Note: the PDK is modified. The flow below ran on ASAP7 with modified .lib files, in which the cells' delays, pin capacitances and power were randomly rescaled. The results are therefore not those of the original ASAP7. The other PDK files (.lef, .gds, wire RC) are unchanged.

==> config.mk <==
export PLATFORM = asap7
export DESIGN_NAME = kcpsm_io_bridge
export DESIGN_NICKNAME = d
export VERILOG_FILES = /design/src/rtl/kcpsm_io_pkg.sv /design/src/rtl/kcpsm_irq_ctrl.sv /design/src/rtl/kcpsm_io_bridge.sv
export SDC_FILE = /design/constraint.sdc
export NUM_CORES = 1
export LEC_CHECK = 0
export BUFFER_PORTS_ARGS = -buffer_cell BUFx2_ASAP7_75t_R
export CAP_MARGIN = 20
export CORE_MARGIN = 1
export CORE_UTILIZATION = 35
export CORNER = TC
export CTS_CLUSTER_DIAMETER = 20
export DETAILED_ROUTE_END_ITERATION = 16
export PLACE_DENSITY = 0.67
export SETUP_SLACK_MARGIN = 5.0
export SLEW_MARGIN = 40
export SYNTH_ARGS = -nofsm -noshare
export SYNTH_HDL_FRONTEND = slang
export SYNTH_SLANG_ARGS = --single-unit
export TC_NLDM_LIB_FILES = /design/modified/asap7sc7p5t_AO_RVT_TT_nldm_211120.lib /design/modified/asap7sc7p5t_INVBUF_RVT_TT_nldm_220122.lib /design/modified/asap7sc7p5t_OA_RVT_TT_nldm_211120.lib /design/modified/asap7sc7p5t_SIMPLE_RVT_TT_nldm_211120.lib /design/modified/asap7sc7p5t_SEQ_RVT_TT_nldm_220123.lib
==> constraint.sdc <==
# times in ps, capacitances in fF
create_clock -name clk -period 300 [get_ports clk]
set_clock_uncertainty 15 [all_clocks]
set_input_delay 30 -clock clk [delete_from_list [all_inputs] [get_ports clk]]
set_output_delay 30 -clock clk [all_outputs]
set_load 2 [all_outputs]
==> src/rtl/kcpsm_io_pkg.sv <==
// kcpsm_io_pkg: shared port-id defaults, interrupt FSM states and channel limits
package kcpsm_io_pkg;
  localparam int MAX_CH = 16;
  localparam logic [7:0] DEF_OUT_BASE = 8'h00;
  localparam logic [7:0] DEF_IN_BASE = 8'h00;
  localparam logic [7:0] DEF_IRQ_STAT_ID = 8'hF0;
  localparam logic [7:0] DEF_IRQ_MASK_ID = 8'hF1;
  localparam logic [7:0] DEF_WDOG_ID = 8'hF2;
  localparam int DEF_WDOG_CYCLES = 2 ** 20;
  typedef enum logic [1:0] {IDLE, ASSERT, SERVICE} irq_state_t;
endpackage

==> src/rtl/kcpsm_irq_ctrl.sv <==
// kcpsm_irq_ctrl: rising-edge capture into W1C pending bits, enable mask and interrupt/ack handshake FSM
module kcpsm_irq_ctrl
  import kcpsm_io_pkg::*;
#(
  parameter int N_IRQ = 4
) (
  input  logic             clk,
  input  logic             reset,
  input  logic [N_IRQ-1:0] irq_src,
  input  logic             stat_wr,
  input  logic             mask_wr,
  input  logic [N_IRQ-1:0] wdata,
  input  logic             interrupt_ack,
  output logic [N_IRQ-1:0] pending,
  output logic [N_IRQ-1:0] mask,
  output logic             interrupt
);
  irq_state_t state, state_nx;
  logic [N_IRQ-1:0] src_q;
  // edge detect, pending with set winning over a simultaneous W1C clear, mask and state register
  always_ff @(posedge clk)
    if (!reset) begin
      src_q <= '0;
      pending <= '0;
      mask <= '0;
      state <= IDLE;
    end else begin
      src_q <= irq_src;
      pending <= (pending & ~(stat_wr ? wdata : '0)) | (irq_src & ~src_q);
      if (mask_wr) mask <= wdata;
      state <= state_nx;
    end
  // a write to the status register marks the end of the ISR and re-arms the controller
  always_comb begin
    state_nx = state;
    if (state == IDLE && |(pending & mask)) state_nx = ASSERT;
    else if (state == ASSERT && interrupt_ack) state_nx = SERVICE;
    else if (state == SERVICE && stat_wr) state_nx = IDLE;
  end
  assign interrupt = state == ASSERT;
endmodule

==> src/rtl/kcpsm_io_bridge.sv <==
// kcpsm_io_bridge: KCPSM6 port-mapped I/O decode, output registers, registered input mux, irq controller; optional watchdog via KCPSM_IO_WDOG_EN
module kcpsm_io_bridge
  import kcpsm_io_pkg::*;
#(
  parameter int         N_OUT       = 4,
  parameter int         N_IN        = 4,
  parameter int         N_IRQ       = 4,
  parameter logic [7:0] OUT_BASE    = DEF_OUT_BASE,
  parameter logic [7:0] IN_BASE     = DEF_IN_BASE,
  parameter logic [7:0] IRQ_STAT_ID = DEF_IRQ_STAT_ID,
  parameter logic [7:0] IRQ_MASK_ID = DEF_IRQ_MASK_ID,
  parameter logic [7:0] WDOG_ID     = DEF_WDOG_ID,
  parameter int         WDOG_CYCLES = DEF_WDOG_CYCLES
) (
  input  logic               clk,
  input  logic               reset,
  input  logic [7:0]         port_id,
  input  logic [7:0]         out_port,
  input  logic               write_strobe,
  input  logic               k_write_strobe,
  input  logic               read_strobe,
  output logic [7:0]         in_port,
  output logic               interrupt,
  input  logic               interrupt_ack,
  input  logic [8*N_IN-1:0]  ext_in,
  output logic [N_IN-1:0]    rd_pulse,
  output logic [8*N_OUT-1:0] out_data,
  output logic [N_OUT-1:0]   out_valid,
  input  logic [N_IRQ-1:0]   irq_src,
  output logic               wdog_rst
);
  logic wdog_hit, special, stat_wr, mask_wr;
  logic [N_IRQ-1:0] pending, mask;
  logic [N_OUT-1:0] wr_hit;
  logic [7:0] rd_mux;
`ifdef KCPSM_IO_WDOG_EN
  assign wdog_hit = port_id == WDOG_ID;
`else
  assign wdog_hit = 1'b0;
`endif
  assign special = port_id == IRQ_STAT_ID || port_id == IRQ_MASK_ID || wdog_hit;
  assign stat_wr = write_strobe && port_id == IRQ_STAT_ID;
  assign mask_wr = write_strobe && port_id == IRQ_MASK_ID;
  // OUTPUT hits its range unless a control id claims it; OUTPUTK only sees the low nibble
  always_comb
    for (int i = 0; i < N_OUT; i++)
      wr_hit[i] = (write_strobe && !special && port_id == OUT_BASE + 8'(i)) || (k_write_strobe && port_id[3:0] == 4'(i));
  // FIFO pop strobe for the input channel addressed by an INPUT
  always_comb
    for (int i = 0; i < N_IN; i++)
      rd_pulse[i] = read_strobe && !special && port_id == IN_BASE + 8'(i);
  // read mux: control registers first, then input channels, everything else reads zero
  always_comb begin
    rd_mux = 8'h00;
    for (int i = 0; i < N_IN; i++) if (!special && port_id == IN_BASE + 8'(i)) rd_mux = ext_in[8*i +: 8];
    if (port_id == IRQ_STAT_ID) rd_mux = 8'(pending);
    else if (port_id == IRQ_MASK_ID) rd_mux = 8'(mask);
  end
  // output registers with next-cycle valid pulse, and the one-cycle-latency read data register
  always_ff @(posedge clk)
    if (!reset) begin
      out_data <= '0;
      out_valid <= '0;
      in_port <= '0;
    end else begin
      for (int i = 0; i < N_OUT; i++) if (wr_hit[i]) out_data[8*i +: 8] <= out_port;
      out_valid <= wr_hit;
      in_port <= rd_mux;
    end
  kcpsm_irq_ctrl #(.N_IRQ(N_IRQ)) u_irq (
    .clk(clk),
    .reset(reset),
    .irq_src(irq_src),
    .stat_wr(stat_wr),
    .mask_wr(mask_wr),
    .wdata(out_port[N_IRQ-1:0]),
    .interrupt_ack(interrupt_ack),
    .pending(pending),
    .mask(mask),
    .interrupt(interrupt)
  );
`ifdef KCPSM_IO_WDOG_EN
  logic kick;
  logic [23:0] wdog_cnt;
  assign kick = write_strobe && wdog_hit;
  // free-running timeout counter; a kick in the expiry cycle suppresses the pulse
  always_ff @(posedge clk)
    if (!reset) begin
      wdog_cnt <= '0;
      wdog_rst <= 1'b0;
    end else begin
      wdog_rst <= !kick && wdog_cnt == 24'(WDOG_CYCLES - 1);
      wdog_cnt <= (kick || wdog_cnt == 24'(WDOG_CYCLES - 1)) ? '0 : wdog_cnt + 24'd1;
    end
`else
  logic unused_wdog;
  assign unused_wdog = (WDOG_CYCLES == 0) || (WDOG_ID == 8'h00);
  assign wdog_rst = 1'b0;
`endif
endmodule
==> asap7_excerpts/config.mk <==
# From asap7/config.mk (excerpt)
# A value set with ?= is a default, which the design's own settings replace.
export DONT_USE_CELLS          = *x1p*_ASAP7* *xp*_ASAP7*
export DONT_USE_CELLS          += SDF* ICG*
export PLACE_DENSITY ?= 0.60
export MIN_ROUTING_LAYER       ?= M2
export MIN_CLK_ROUTING_LAYER   ?= M4
export MAX_ROUTING_LAYER       ?= M7
==> asap7_excerpts/tech.lef <==
# From asap7/lef/asap7_tech_1x_201209.lef (excerpt)
LAYER M2
  TYPE ROUTING ;
  DIRECTION HORIZONTAL ;
  WIDTH 0.018 ;
  PITCH 0.045 0.036 ;
END M2
LAYER M3
  TYPE ROUTING ;
  DIRECTION VERTICAL ;
  PITCH 0.036 ;
  WIDTH 0.018 ;
END M3
LAYER M4
  TYPE ROUTING ;
  DIRECTION HORIZONTAL ;
  PITCH 0.048 ;
  WIDTH 0.024 ;
END M4
LAYER M5
  TYPE ROUTING ;
  DIRECTION VERTICAL ;
  PITCH 0.048 ;
  WIDTH 0.024 ;
END M5
LAYER M6
  TYPE ROUTING ;
  DIRECTION HORIZONTAL ;
  PITCH 0.064 ;
  WIDTH 0.032 ;
END M6
LAYER M7
  TYPE ROUTING ;
  DIRECTION VERTICAL ;
  PITCH 0.064 ;
  WIDTH 0.032 ;
  TYPE ROUTING ;
  DIRECTION VERTICAL ;
END M7
# From asap7/lef/asap7sc7p5t_28_R_1x_220121a.lef (excerpt)
SITE asap7sc7p5t
  CLASS CORE ;
  SIZE 0.054 BY 0.270 ;
END asap7sc7p5t
==> asap7_excerpts/setRC.tcl <==
# From asap7/setRC.tcl (excerpt)
# Resistance in kohm and capacitance in fF, per um of wire. Final timing uses extracted values instead.
set_layer_rc -layer M2 -resistance 4.62311E-02 -capacitance 1.84542E-01
set_layer_rc -layer M3 -resistance 3.63251E-02 -capacitance 1.53955E-01
set_layer_rc -layer M4 -resistance 2.03083E-02 -capacitance 1.89434E-01
set_layer_rc -layer M5 -resistance 1.93005E-02 -capacitance 1.71593E-01
set_layer_rc -layer M6 -resistance 1.18619E-02 -capacitance 1.76146E-01
set_layer_rc -layer M7 -resistance 1.25311E-02 -capacitance 1.47030E-01
set_wire_rc -signal -resistance 3.23151E-02 -capacitance 1.73323E-01
set_wire_rc -clock -resistance 5.13971E-02 -capacitance 1.44549E-01
==> asap7_excerpts/modified/cells.lib <==
/* modified .lib: these are not the original PDK's values */
/* An excerpt, not the whole library; the values are the modified ones that the flow read. Cells:
   for some kinds of gate, the type with the most total area after synthesis of run 1. It also
   covers part of the worst setup path after layout of run 1. Some of that path's arcs have their
   delay table, with only the index points near the path's slews and loads. The other tables are
   samples, cut to their first index points. All files have the units and conditions of the first.
   Everything else is left out. */
/* /design/modified/asap7sc7p5t_AO_RVT_TT_nldm_211120.lib (modified) */
library (asap7sc7p5t_AO_RVT_TT_nldm_211120) {
  delay_model : table_lookup;
  capacitive_load_unit (1,ff);
  leakage_power_unit : "1pW";
  time_unit : "1ps";
  voltage_unit : "1V";
  input_threshold_pct_fall : 50;
  input_threshold_pct_rise : 50;
  nom_voltage : 0.7;
  output_threshold_pct_fall : 50;
  output_threshold_pct_rise : 50;
  slew_lower_threshold_pct_fall : 10;
  slew_lower_threshold_pct_rise : 10;
  slew_upper_threshold_pct_fall : 90;
  slew_upper_threshold_pct_rise : 90;
  lu_table_template (delay_template_7x7_x1) {
    variable_1 : input_net_transition;
    variable_2 : total_output_net_capacitance;
  }
  cell (AO21x1_ASAP7_75t_R) {
    area : 0.08748;
    leakage_power () {
      value : 86.1464;
    }
    pin (Y) {
      direction : output;
      function : "(A1 * A2) + (B)";
      timing () {
        related_pin : "A1";
        timing_sense : positive_unate;
        timing_type : combinational;
        cell_rise (delay_template_7x7_x1) {
          index_1 ("5, 10, 20");
          index_2 ("0.72, 1.44");
          values ( \
            "19.6893, 23.5539", \
            "20.9976, 24.8603", \
            "23.4008, 27.2676" \
          );
        }
      }
    }
    pin (A1) {
      direction : input;
      capacitance : 0.43926;
    }
    pin (A2) {
      direction : input;
      capacitance : 0.450316;
    }
    pin (B) {
      direction : input;
      capacitance : 0.450882;
    }
  }
}
/* /design/modified/asap7sc7p5t_INVBUF_RVT_TT_nldm_220122.lib (modified) */
library (asap7sc7p5t_INVBUF_RVT_TT_nldm_211120) {
  lu_table_template (delay_template_7x7_x1) {
    variable_1 : input_net_transition;
    variable_2 : total_output_net_capacitance;
  }
  power_lut_template (power_template_7x7_x1) {
    variable_1 : input_transition_time;
    variable_2 : total_output_net_capacitance;
  }
  cell (BUFx2_ASAP7_75t_R) {
    area : 0.0729;
    pin (Y) {
      direction : output;
      function : "A";
      timing () {
        related_pin : "A";
        timing_sense : positive_unate;
        timing_type : combinational;
        cell_rise (delay_template_7x7_x1) {
          index_1 ("10, 20, 40");
          index_2 ("1.44, 2.88");
          values ( \
            "16.2869, 19.112", \
            "19.0986, 21.9429", \
            "23.761, 26.6944" \
          );
        }
        cell_fall (delay_template_7x7_x1) {
          index_1 ("5, 10");
          index_2 ("1.44, 2.88");
          values ( \
            "15.8833, 18.5052", \
            "17.3327, 19.9732" \
          );
        }
      }
    }
    pin (A) {
      direction : input;
      capacitance : 0.528936;
    }
  }
  cell (BUFx6f_ASAP7_75t_R) {
    area : 0.1458;
    leakage_power () {
      value : 216.914;
    }
    pin (Y) {
      direction : output;
      function : "A";
      internal_power () {
        related_pin : "A";
        rise_power (power_template_7x7_x1) {
          index_1 ("5, 10");
          index_2 ("2.88, 5.76");
          values ( \
            "0.365525, 0.382083", \
            "0.358, 0.373369" \
          );
        }
      }
    }
    pin (A) {
      direction : input;
      capacitance : 1.19084;
    }
  }
  cell (INVx1_ASAP7_75t_R) {
    area : 0.04374;
    leakage_power () {
      value : 31.7185;
    }
    pin (Y) {
      direction : output;
      function : "!A";
      timing () {
        related_pin : "A";
        timing_sense : negative_unate;
        timing_type : combinational;
        cell_rise (delay_template_7x7_x1) {
          index_1 ("5, 10, 20");
          index_2 ("0.72, 1.44");
          values ( \
            "8.42672, 12.0063", \
            "10.6132, 14.1714", \
            "14.1437, 18.6277" \
          );
        }
      }
    }
    pin (A) {
      direction : input;
      capacitance : 0.446348;
    }
  }
}
/* /design/modified/asap7sc7p5t_OA_RVT_TT_nldm_211120.lib (modified) */
library (asap7sc7p5t_OA_RVT_TT_nldm_211120) {
  lu_table_template (delay_template_7x7_x1) {
    variable_1 : input_net_transition;
    variable_2 : total_output_net_capacitance;
  }
  power_lut_template (power_template_7x7_x1) {
    variable_1 : input_transition_time;
    variable_2 : total_output_net_capacitance;
  }
  cell (OA211x2_ASAP7_75t_R) {
    area : 0.11664;
    leakage_power () {
      value : 83.9764;
    }
    pin (Y) {
      direction : output;
      function : "(A1 * B * C) + (A2 * B * C)";
      timing () {
        related_pin : "A1";
        timing_sense : positive_unate;
        timing_type : combinational;
        cell_rise (delay_template_7x7_x1) {
          index_1 ("5, 10");
          index_2 ("1.44, 2.88");
          values ( \
            "20.3184, 23.5519", \
            "21.4066, 24.6443" \
          );
        }
      }
      internal_power () {
        related_pin : "C";
        when : "(!A1 * A2 * B)";
        rise_power (power_template_7x7_x1) {
          index_1 ("5, 10, 20");
          index_2 ("1.44, 2.88, 5.76");
          values ( \
            "0.220766, 0.228017, 0.237282", \
            "0.218453, 0.225868, 0.23577", \
            "0.216807, 0.223653, 0.232959" \
          );
        }
      }
    }
    pin (A1) {
      direction : input;
      capacitance : 0.356307;
    }
    pin (A2) {
      direction : input;
      capacitance : 0.377343;
    }
    pin (B) {
      direction : input;
      capacitance : 0.287483;
    }
    pin (C) {
      direction : input;
      capacitance : 0.295251;
    }
  }
}
/* /design/modified/asap7sc7p5t_SIMPLE_RVT_TT_nldm_211120.lib (modified) */
library (asap7sc7p5t_SIMPLE_RVT_TT_nldm_211120) {
  lu_table_template (delay_template_7x7_x1) {
    variable_1 : input_net_transition;
    variable_2 : total_output_net_capacitance;
  }
  cell (AND2x2_ASAP7_75t_R) {
    area : 0.08748;
    leakage_power () {
      value : 86.8759;
    }
    pin (Y) {
      direction : output;
      function : "(A * B)";
    }
    pin (A) {
      direction : input;
      capacitance : 0.41566;
    }
    pin (B) {
      direction : input;
      capacitance : 0.452637;
    }
  }
  cell (AND3x1_ASAP7_75t_R) {
    area : 0.08748;
    pin (Y) {
      direction : output;
      function : "(A * B * C)";
      timing () {
        related_pin : "C";
        timing_sense : positive_unate;
        timing_type : combinational;
        cell_rise (delay_template_7x7_x1) {
          index_1 ("40, 80");
          index_2 ("0.72, 1.44, 2.88");
          values ( \
            "32.1208, 36.3656, 43.6276", \
            "37.0542, 41.388, 48.7851" \
          );
        }
      }
    }
    pin (A) {
      direction : input;
      capacitance : 0.507189;
    }
    pin (B) {
      direction : input;
      capacitance : 0.475593;
    }
    pin (C) {
      direction : input;
      capacitance : 0.474969;
    }
  }
  cell (NAND2x1_ASAP7_75t_R) {
    area : 0.08748;
    leakage_power () {
      value : 45.6178;
    }
    pin (Y) {
      direction : output;
      function : "(!A) + (!B)";
      timing () {
        related_pin : "A";
        timing_sense : negative_unate;
        timing_type : combinational;
        cell_rise (delay_template_7x7_x1) {
          index_1 ("5, 10, 20");
          index_2 ("0.72, 1.44");
          values ( \
            "7.1602, 9.2055", \
            "8.34382, 10.4563", \
            "10.868, 12.9406" \
          );
        }
      }
    }
    pin (A) {
      direction : input;
      capacitance : 0.970379;
    }
    pin (B) {
      direction : input;
      capacitance : 0.970524;
    }
  }
  cell (NOR2x1_ASAP7_75t_R) {
    area : 0.08748;
    leakage_power () {
      value : 39.3901;
    }
    pin (Y) {
      direction : output;
      function : "(!A * !B)";
      timing () {
        related_pin : "A";
        timing_sense : negative_unate;
        timing_type : combinational;
        cell_rise (delay_template_7x7_x1) {
          index_1 ("10, 20");
          index_2 ("2.88, 5.76");
          values ( \
            "19.4163, 30.5519", \
            "22.1876, 33.3511" \
          );
        }
      }
    }
    pin (A) {
      direction : input;
      capacitance : 0.841142;
    }
    pin (B) {
      direction : input;
      capacitance : 0.854431;
    }
  }
  cell (OR4x1_ASAP7_75t_R) {
    area : 0.10206;
    leakage_power () {
      value : 39.9721;
    }
    pin (Y) {
      direction : output;
      function : "(A) + (B) + (C) + (D)";
      timing () {
        related_pin : "A";
        timing_sense : positive_unate;
        timing_type : combinational;
        cell_rise (delay_template_7x7_x1) {
          index_1 ("5, 10, 20");
          index_2 ("0.72, 1.44");
          values ( \
            "11.2021, 13.7466", \
            "12.6089, 15.1414", \
            "15.0282, 17.5622" \
          );
        }
      }
    }
    pin (A) {
      direction : input;
      capacitance : 0.470978;
    }
    pin (B) {
      direction : input;
      capacitance : 0.435965;
    }
    pin (C) {
      direction : input;
      capacitance : 0.432744;
    }
    pin (D) {
      direction : input;
      capacitance : 0.448113;
    }
  }
  cell (TIELOx1_ASAP7_75t_R) {
    area : 0.04374;
    leakage_power () {
      value : 1.29136;
    }
    pin (L) {
      direction : output;
      function : "0";
    }
  }
}
/* /design/modified/asap7sc7p5t_SEQ_RVT_TT_nldm_220123.lib (modified) */
library (asap7sc7p5t_SEQ_RVT_TT_nldm_220123) {
  lu_table_template (delay_template_7x7) {
    variable_1 : input_net_transition;
    variable_2 : total_output_net_capacitance;
  }
  power_lut_template (passive_power_template_7x1) {
    variable_1 : input_transition_time;
  }
  cell (DFFHQNx1_ASAP7_75t_R) {
    area : 0.2916;
    leakage_power () {
      value : 199.871;
    }
    pin (QN) {
      direction : output;
      function : "IQN";
      timing () {
        related_pin : "CLK";
        timing_sense : non_unate;
        timing_type : rising_edge;
        cell_rise (delay_template_7x7) {
          index_1 ("5, 10, 20");
          index_2 ("0.72, 1.44");
          values ( \
            "48.2922, 53.3113", \
            "50.0696, 55.0944", \
            "53.4257, 58.4519" \
          );
        }
      }
    }
    pin (CLK) {
      direction : input;
      capacitance : 0.517462;
      internal_power () {
        when : "(!D * !QN)";
        fall_power (passive_power_template_7x1) {
          index_1 ("5, 10");
          values ( \
            "0.579575, 0.576109" \
          );
        }
      }
    }
    pin (D) {
      direction : input;
      capacitance : 0.609116;
    }
    ff (IQN,IQNN) {
      clocked_on : "CLK";
      next_state : "!D";
    }
  }
}
# results with the modified .lib
# The excerpt's cells in the synthesized netlist of run 1
[synth_cells_by_type] lib_cell="DFFHQNx1" n=58 area_um2=16.913
[synth_cells_by_type] lib_cell="OA211x2" n=37 area_um2=4.316
[synth_cells_by_type] lib_cell="BUFx6f" n=26 area_um2=3.791
[synth_cells_by_type] lib_cell="INVx1" n=57 area_um2=2.493
[synth_cells_by_type] lib_cell="AND2x2" n=28 area_um2=2.449
[synth_cells_by_type] lib_cell="BUFx2" n=33 area_um2=2.406
[synth_cells_by_type] lib_cell="OR4x1" n=14 area_um2=1.429
[synth_cells_by_type] lib_cell="AO21x1" n=16 area_um2=1.400
[synth_cells_by_type] lib_cell="NAND2x1" n=12 area_um2=1.050
[synth_cells_by_type] lib_cell="AND3x1" n=7 area_um2=0.612
[synth_cells_by_type] lib_cell="NOR2x1" n=5 area_um2=0.437
[synth_cells_by_type] lib_cell="TIELOx1" n=1 area_um2=0.044
[synth_cells_by_type] lib_cell="types not in the excerpt (18)" n=64 area_um2=7.232
[synth_cells_by_type] lib_cell="all cells" n=358 area_um2=44.571

# Cell delays on the worst setup path of the routed design of run 1
# Loads are pin plus wire capacitance. Wire resistance can move a delay away from a plain table lookup.
[layout_path_start] kind="input -> output" input_arrival_ps=30.0
[layout_path_arcs] lib_cell="BUFx2" arc="A->Y" edge_in_out="fall->fall" wire_delay_in_ps=0.0 input_transition_ps=0.1 output_load_fF=2.00 cell_delay_ps=15.4
[layout_path_arcs] lib_cell="NOR2x1" arc="A->Y" edge_in_out="fall->rise" wire_delay_in_ps=0.2 input_transition_ps=10.1 output_load_fF=4.19 cell_delay_ps=24.3
[layout_path_arcs] lib_cell="AND4x1" arc="C->Y" edge_in_out="rise->rise" wire_delay_in_ps=0.6 input_transition_ps=41.3 output_load_fF=6.48 cell_delay_ps=68.3
[layout_path_arcs] lib_cell="AND3x1" arc="C->Y" edge_in_out="rise->rise" wire_delay_in_ps=0.8 input_transition_ps=73.1 output_load_fF=0.72 cell_delay_ps=36.2
[layout_path_arcs] lib_cell="BUFx2" arc="A->Y" edge_in_out="rise->rise" wire_delay_in_ps=0.1 input_transition_ps=16.0 output_load_fF=2.35 cell_delay_ps=19.7
[layout_capture] arrival_time_ps=195.9 required_ps=255.0 slack_ps=59.1

# results with the modified .lib
==> reports/metrics.csv, run 1 <==
metric,value,unit
status,finished clean,
DRT Pass-1 Iters,2,
Critical Path AT,196,ps
Starting Density,35.8,%
slew at the pin closest to its max-slew limit,95.2,ps
max_cap viols,0,
Crit Path Max Fanout,12,
Tot GR Track Use,6.85,%
Mapped Area,44.6,µm²
remaining antenna violation count after routing,0,
clock sinks,58,
Final setup viols,0,
placed instance area,48.7,µm²
setup_tns,0,ps
worst stage delay on the critical path,68,ps
ant diodes,0,
Slew Limit Headroom,70.2,%
DIE AREA,176,µm²
Post-CTS Setup Repair Bufs,0,
crit-path cells,"BUFx2, NOR2x1, AND4x1, AND3x1, BUFx2",
ys flop type,DFFHQNx1,
Synth-to-Final Area Change,15.7,%
Synthesis Warnings,1,
DRC viols,0,
CP Launch Type,input pin,
register area share after synthesis,37.9,%
Final min period,241,ps
nets@finish,495,
"commonest non-fill, non-tap cell in the layout",BUFx2,
clock root buffer,BUFx4,
routed wire length,1000,µm
Synth Register Bits,58,
cts bufs inserted,9,
vias in the first global route,3212,
peak supply drop,2440,µV
htree depth,3,
fin area,51.6,µm²
Chip Height,13.3,µm
Clock Tree Buf Depth,2,
utilization after layout,41.5,%
Worst Path Required,255,ps
CP most frequent cell,BUFx2,
TritonCTS clock tree,done,
Routability Congestion,0.543,
unrepaired setup endpoints after global routing,no,
period utilisation layout,80.3,%
Via density,6.34,
Setup crit end,rd_pulse[2],
synth unique cells,30,
Hold Path Class,in -> reg,
crit end category,output port,
Worst path slowest cell,AND4x1,
Post-synth ARST share,0,%
I/O Pins,108,
R2R setup slack,95,ps
share of layout cells above drive strength 1,51.7,%
max frequency,4.15,GHz
CP startpoint,port_id[6],
reg-to-reg endpoint,in_port[3]$_SDFF_PN0_,
FP Rows,41,
# port buffers,106,
post-synthesis cell count,358,
syn nets,416,
first-pass GRT wire length,1540,µm
initial DRC count,90,
RR Startpoint,u_irq.mask[3]$_SDFFE_PN0P_,
syn_area_per_cell,0.125,µm²
total gr overflow,0,
Final Hold Fails,0,
largest net degree at the start of global routing,48,
CORE AREA,124,µm²
FF-to-FF path depth,4,
Worst-Skew Late Latency,52,ps
routed via count,3318,
die width,13.3,µm
Final HPWL DP,754,µm
most frequent cells in the layout,"BUFx2 (127), DFFHQNx1 (58), INVx1 (57)",
Static Leak,30.9,nW
routed len/inst,1.92,µm
Worst-path clk slew,17,ps
critical path start-end classification,in -> out,
max-slew violation count,0,
PD cells,8440,mW/mm²
-- metal layers --
layer / routed length, µm / GRT usage [%]
M2: 371 / 14.4
M3: 436 / 12.2
M4: 81 / 2.26
M5: 112 / 5.40
M6: 0 / 0
M7: 0 / 0
-- cell usage after synthesis (5+ instances only) --
cell type / n / share of area, %
OA211x2: 37 / 9.7
NOR2x1: 5 / 0.98
OR3x1: 16 / 3.1
NAND2x1: 12 / 2.4
OA21x2: 9 / 2.1
AND4x1: 6 / 1.4
AOI21x1: 5 / 1.3
INVx1: 57 / 5.6
BUFx2: 33 / 5.4
OR4x1: 14 / 3.2
AO21x1: 16 / 3.1
DFFHQNx1: 58 / 38
AND2x2: 28 / 5.5
AND3x1: 7 / 1.4
BUFx6f: 26 / 8.5
AO32x1: 9 / 2.4
-- timing repair --
| item | in CTS | in global routing |
|---|---|---|
| hold buffers | 19 | 0 |
| gates resized for setup | 0 | 0 |
| hold endpoints to repair | 18 | 0 |
-- flip-flops by register name, summed over array words and instances, names as in the netlist --
| register | cells |
|---|---|
| in_port | 8 |
| out_data | 32 |
| out_valid | 4 |
| u_irq.mask | 4 |
| u_irq.pending | 4 |
| u_irq.src_q | 4 |
| u_irq.state | 2 |
-- worst min path at each step --
stage,start,to,depth (start not counted)
3_5_place_dp,irq_src[2],u_irq.pending[2]$_SDFF_PN0_,3
2_1_floorplan,irq_src[0],u_irq.pending[0]$_SDFF_PN0_,2
3_3_place_gp,irq_src[1],u_irq.pending[1]$_SDFF_PN0_,3
5_1_grt,ext_in[12],in_port[4]$_SDFF_PP0_,3
4_1_cts,ext_in[12],in_port[4]$_SDFF_PP0_,3
6_report,ext_in[12],in_port[4]$_SDFF_PP0_,3
-- worst max-delay path: cells and delay by family --
| family | cells | cell delay, ps |
|---|---|---|
| buffers and inverters | 2 | 35 |
| AND/OR/NAND/NOR | 3 | 129 |
-- area by class of cell --
class	instances	area (µm²)
clock inverters	2	0.204
inverters	58	2.55
repair buffers	128	9.37
multi-input cells	181	18.8
well taps	82	2.39
fillers	660	72.8
clock buffers	13	1.30
tie cells	1	0.0437
flip-flops and latches	58	16.9
-- per-stage QoR --
step / worst slack (ps) / hold slack [ps] / power [mW] / instances
finish: 59.1 / 3.33 / 0.435 / 523
global route: 52.2 / 0.539 / 0.448 / 523
CTS: 59.8 / 1.77 / 0.438 / 523
detailed placement: 45.8 / 36.3 / 0.297 / 489
global placement: 50.9 / 35.9 / 0.296 / 489
floorplan: 92.7 / 19.8 / 0.283 / 358
-- power by group --
group / internal (mW) / switching (mW)
logic: 0.0239 / 0.0282
clock network: 0.0583 / 0.0855
registers: 0.238 / 0.00181
total: 0.320 / 0.116
-- cells by family (layout without fill, tap and decap cells) --
family	Yosys count	in the layout	share of synthesized area, %
DFF	58	58	37.9
AOI/OAI and AO/OA	84	84	21.6
and+or+nand+nor	97	97	20.5
other	1	1	0.0981
buffers and inverters	118	201	19.8
Note: power is estimated with default switching activity, not from simulation.
==> run 2, diff against run 1 <==
--- a/config.mk
+++ b/config.mk
@@ -5,6 +5,7 @@
 export SDC_FILE = /design/constraint.sdc
 export NUM_CORES = 1
 export LEC_CHECK = 0
+export ABC_AREA = 1
 export BUFFER_PORTS_ARGS = -buffer_cell BUFx2_ASAP7_75t_R
 export CAP_MARGIN = 20
 export CORE_MARGIN = 1
@@ -12,7 +13,7 @@
 export CORNER = TC
 export CTS_CLUSTER_DIAMETER = 20
 export DETAILED_ROUTE_END_ITERATION = 16
-export PLACE_DENSITY = 0.67
+export PLACE_DENSITY = 0.69
 export SETUP_SLACK_MARGIN = 5.0
 export SLEW_MARGIN = 40
 export SYNTH_ARGS = -nofsm -noshare
==> constraint.sdc (replaced) <==
# times in ps, capacitances in fF
create_clock -name clk -period 195 [get_ports clk]
set_clock_uncertainty 15 [all_clocks]
set_input_delay 19.5 -clock clk [delete_from_list [all_inputs] [get_ports clk]]
set_output_delay 19.5 -clock clk [all_outputs]
set_load 2 [all_outputs]
# results with the modified .lib
==> reports/metrics.csv, run 2 <==
metric,value,unit
slew at the pin closest to its max-slew limit,122,ps
max-slew violation count,0,
syn nets,446,
vias in the first global route,3983,
Synth-to-Final Area Change,41.9,%
dpl ws,-18.1,ps
routed len/inst,1.62,µm
routed wire length,1120,µm
post-synthesis compound-gate area fraction,26.4,%
biggest regs,"out_data x32, in_port x8",
"commonest non-fill, non-tap cell in the layout",BUFx2,
Worst-path clk slew,18,ps
I/O Pins,108,
Synth top area share,34.8,%
Final min period,189,ps
Worst-Skew Late Latency,52,ps
Final Hold Fails,0,
setup slack after layout,6.42,ps
ant diodes,0,
status,finished clean,
Tot GR Track Use,7.69,%
remaining antenna violation count after routing,0,
Sequential Area,16.9,µm²
Synthesis Warnings,1,
Routability Congestion,0.550,
nets@finish,660,
setup_tns,0,ps
DRT Pass-1 Iters,4,
fin area,68.9,µm²
htree depth,3,
clock root buffer,BUFx4,
Critical Path AT,154,ps
total gr overflow,0,
Mapped Area,48.6,µm²
power consumption,0.702,mW
PD cells,10200,mW/mm²
synthesized-area fraction occupied by and/or/nand/nor cells,27.7,%
routed via count,3922,
CORE AREA,136,µm²
clock sinks,58,
Post-synth top cells,"INVx1 (88), DFFHQNx1 (58), OAI21x1 (47), AOI21x1 (37), NAND2x1 (37)",
adder-cell share of the synthesized area,0,%
max frequency,5.30,GHz
cts bufs inserted,9,
Post-synth ARST share,0,%
most common cell in the netlist,INVx1,
DIE AREA,190,µm²
placed instance area,60.7,µm²
Inst Count DP,592,
Multi-input gate area,26.6,µm²
Final setup viols,0,
critical path start-end classification,reg -> out,
Hold Path Class,in -> reg,
Via density,5.67,
Final HPWL DP,858,µm
R2R setup slack,25,ps
largest net degree at the start of global routing,25,
Starting Density,35.7,%
first-pass GRT wire length,1830,µm
max reg flops,32,
peak supply drop,4190,µV
Crit Path Max Fanout,2,
ys flop type,DFFHQNx1,
Slew Limit Headroom,62.0,%
post-synthesis xor/xnor area fraction,0,%
"top cells by area, synth","DFFHQNx1 (35%), OAI21x1 (11%), NOR2x2 (11%)",
Fillers,707,
leading area contributor after synthesis,DFFHQNx1,
post-synthesis cell count,388,
Chip Height,13.8,µm
Clock Tree Buf Depth,2,
largest family of logic cells by synthesized area,simple AND/OR/NAND/NOR gates,
TritonCTS clock tree,done,
register area share after synthesis,34.8,%
synth unique cells,22,
die width,13.8,µm
unrepaired setup endpoints after global routing,yes,
Reg with most FFs,out_data,
max_cap viols,0,
# port buffers,106,
period utilisation layout,96.7,%
most frequent cells in the layout,"BUFx2 (182), INVx1 (84), DFFHQNx1 (58)",
syn_area_per_cell,0.125,µm²
Synth Register Bits,58,
share of layout cells above drive strength 1,49.7,%
initial DRC count,20,
FP Rows,43,
CP Launch Type,flip-flop,
Static Leak,42.8,nW
post-route non-filler standard cell count,692,
Worst Path Required,161,ps
DRC viols,0,
crit end category,output port,
run 2: report_power, final:
part / switching [mW] / internal, mW / leakage (nW)
registers: 0.00362 / 0.366 / 11.1
logic: 0.0606 / 0.0447 / 30.6
clock network: 0.144 / 0.0826 / 1.01
total: 0.208 / 0.494 / 42.8
run 2: logic make-up (layout without fill, tap and decap cells):
group,count (synthesis),in the layout
other cells,1,1
compound gates,107,107
buf+inv,107,325
simple gates,115,115
flops,58,58
run 2: critical path: stages (launching register included):
cell	delay [ps]
DFFHQNx1	58
INVx2	15
NOR2x1	10
BUFx3	18
run 2: final cells by class:
class,instances,area share (%)
multi-input cells,222,38.6
flip-flops and latches,58,24.6
well taps,86,3.64
inverters,92,6.14
clock buffers,9,1.33
clock inverters,6,0.847
repair buffers,218,24.8
tie cells,1,0.0635
run 2: path summary, 6_finish.rpt:
| check | from | end | cells after the start |
|---|---|---|---|
| setup / recovery | u_irq.state[1]$_SDFFE_PP0P_ | interrupt | 3 |
| hold / removal | ext_in[11] | in_port[3]$_SDFF_PN0_ | 6 |
| setup reg to reg | u_irq.state[0]$_SDFFE_PN0P_ | u_irq.state[1]$_SDFFE_PP0P_ | 4 |
| hold reg to reg | u_irq.src_q[2]$_SDFF_PN0_ | u_irq.pending[2]$_SDFF_PN0_ | 3 |
run 2: metal layers:
metal	routed length (µm)	up-vias	track usage, %
M7	0	-	0
M6	0	0	0
M5	73	2	4.24
M4	101	77	3.25
M3	514	201	14.6
M2	433	2017	15.8
M1	-	1625	-
run 2: timing repair:
item | 4_1_cts | 5_1_grt
endpoints found under the hold margin | 54 | 0
setup buffers | 3 | 2
hold buffers | 80 | 0
gates cloned | 0 | 0
resized for setup | 5 | 7
pin swaps | 2 | 1
setup endpoints to repair | 5 | 5
run 2: stage by stage:
step,hold WS [ps],util (%)
2_1_floorplan,6.16,-
3_5_place_dp,22.4,44.6
5_1_grt,2.71,50.6
6_report,3.65,50.6
4_1_cts,0.105,50.3
3_3_place_gp,21.7,44.6
==> run 3, diff against run 2 <==
--- a/config.mk
+++ b/config.mk
@@ -8,12 +8,12 @@
 export ABC_AREA = 1
 export BUFFER_PORTS_ARGS = -buffer_cell BUFx2_ASAP7_75t_R
 export CAP_MARGIN = 20
-export CORE_MARGIN = 1
+export CORE_MARGIN = 2.5
 export CORE_UTILIZATION = 35
 export CORNER = TC
 export CTS_CLUSTER_DIAMETER = 20
 export DETAILED_ROUTE_END_ITERATION = 16
-export PLACE_DENSITY = 0.69
+export PLACE_DENSITY = 0.66
 export SETUP_SLACK_MARGIN = 5.0
 export SLEW_MARGIN = 40
 export SYNTH_ARGS = -nofsm -noshare
# results with the modified .lib
==> reports/metrics.csv, run 3 (synthesized netlist as in run 2, its figures left out) <==
metric,value,unit
Hold Path Class,in -> reg,
worst stage delay on the critical path,57,ps
remaining antenna violation count after routing,0,
max_cap viols,0,
clock sinks,58,
Slew Limit Headroom,63.5,%
placed instance area,60.9,µm²
total gr overflow,0,
share of layout cells above drive strength 1,49.9,%
routed len/inst,1.87,µm
Final setup viols,0,
DRT Pass-1 Iters,3,
largest net degree at the start of global routing,26,
Multi-input gate area,26.5,µm²
dpl ws,-20.9,ps
PD cells,10100,mW/mm²
vias in the first global route,3987,
# port buffers,106,
nets@finish,663,
DRC viols,0,
most frequent cells in the layout,"BUFx2 (185), INVx1 (84), DFFHQNx1 (58)",
cts bufs inserted,9,
"commonest non-fill, non-tap cell in the layout",BUFx2,
Crit Path Max Fanout,2,
first-pass GRT wire length,1990,µm
I/O Pins,108,
max-slew violation count,0,
peak supply drop,5810,µV
Reg with most FFs,out_data,
Sequential Area,16.9,µm²
CORE AREA,133,µm²
DIE AREA,281,µm²
Global Route M2 Usage,9.88,%
setup slack after layout,6.81,ps
CP Launch Type,flip-flop,
Critical Path AT,154,ps
post-route non-filler standard cell count,693,
Fillers,696,
Clock Tree Buf Depth,2,
Final HPWL DP,1020,µm
critical path start-end classification,reg -> out,
slew at the pin closest to its max-slew limit,117,ps
die width,16.8,µm
GR Util M3,11.3,%
biggest regs,"out_data x32, in_port x8",
Final min period,188,ps
Final Hold Fails,0,
Tot GR Track Use,5.67,%
FP Rows,42,
Chip Height,16.8,µm
routed wire length,1300,µm
initial DRC count,39,
Worst-Skew Late Latency,52,ps
Worst Path Required,161,ps
routed via count,3942,
max reg flops,32,
fin area,69.0,µm²
Starting Density,36.5,%
crit-path cells,"INVx2, NOR2x1, BUFx3",
Inst Count DP,592,
routing usage on M4,3.57,%
clock root buffer,BUFx4,
Worst-path clk slew,18,ps
max frequency,5.31,GHz
Static Leak,43.2,nW
period utilisation layout,96.5,%
Synth-to-Final Area Change,42.2,%
TritonCTS clock tree,done,
Worst path slowest cell,DFFHQNx1,
Routability Congestion,0.538,
unrepaired setup endpoints after global routing,yes,
ant diodes,0,
status,finished clean,
htree depth,3,
power consumption,0.698,mW
GR peak layer,M3,
crit end category,output port,
Via density,5.69,
run 3: changes by cell type in the layout (fill, tap and decap cells not counted), sizes merged:
cell  before  now
BUF      227  233
INV       98   95
run 3: where the power goes:
part / internal [mW] / total [mW] / switching [mW]
Sequential: 0.367 / 0.370 / 0.00359
Clock: 0.0849 / 0.222 / 0.138
Combinational: 0.0444 / 0.105 / 0.0604
run 3: final timing paths:
check                                                 end                   startpoint  cells past startpoint  slack, ps
worst max-delay path                            interrupt  u_irq.state[1]$_SDFFE_PP0P_                      3          7
worst min-delay path                in_port[2]$_SDFF_PN0_                   ext_in[10]                      6          2
worst max register to register      in_port[1]$_SDFF_PN0_   u_irq.mask[1]$_SDFFE_PN0P_                      5         25
worst min register to register  out_data[29]$_SDFFE_PN0P_    out_data[29]$_SDFFE_PN0P_                      3         50
run 3: final cells by class:
type	count	share of cell area, %
Inverter	92	6.13
Tap cell	84	3.55
Tie cell	1	0.0634
Clock inverter	3	0.401
Timing Repair Buffer	221	25.2
Sequential cell	58	24.5
Clock buffer	12	1.71
Multi-Input combinational cell	222	38.4
run 3: metal layers:
metal / part of all wire (%) / wire length [µm] / vias up
M7: 0 / 0 / -
M5: 8.4 / 109 / 0
M4: 11 / 147 / 71
M1: - / - / 1632
M3: 47 / 610 / 205
M2: 33 / 430 / 2034
M6: 0 / 0 / 0
run 3: metrics by stage:
stage               util [%]  hold slack [ps]  TNS (ps)
floorplan                  -             6.16      -153
global placement        45.8             21.4      -426
detailed placement      45.8             22.5      -606
CTS                     51.5          0.00872         0
global route            51.9            0.332         0
finish                  51.9             1.56         0
run 3: repair_timing:
action,CTS,global route
pin swaps,1,0
resized for setup,6,4
setup endpoints to repair,5,5
setup buffers,4,3
hold buffers,78,1
endpoints found under the hold margin,53,1
run 3: critical path: cells and delay by family (launching register included):
family / cells / cell delay [ps]
and+or+nand+nor: 1 / 10
buffers and inverters: 2 / 33
DFF: 1 / 57
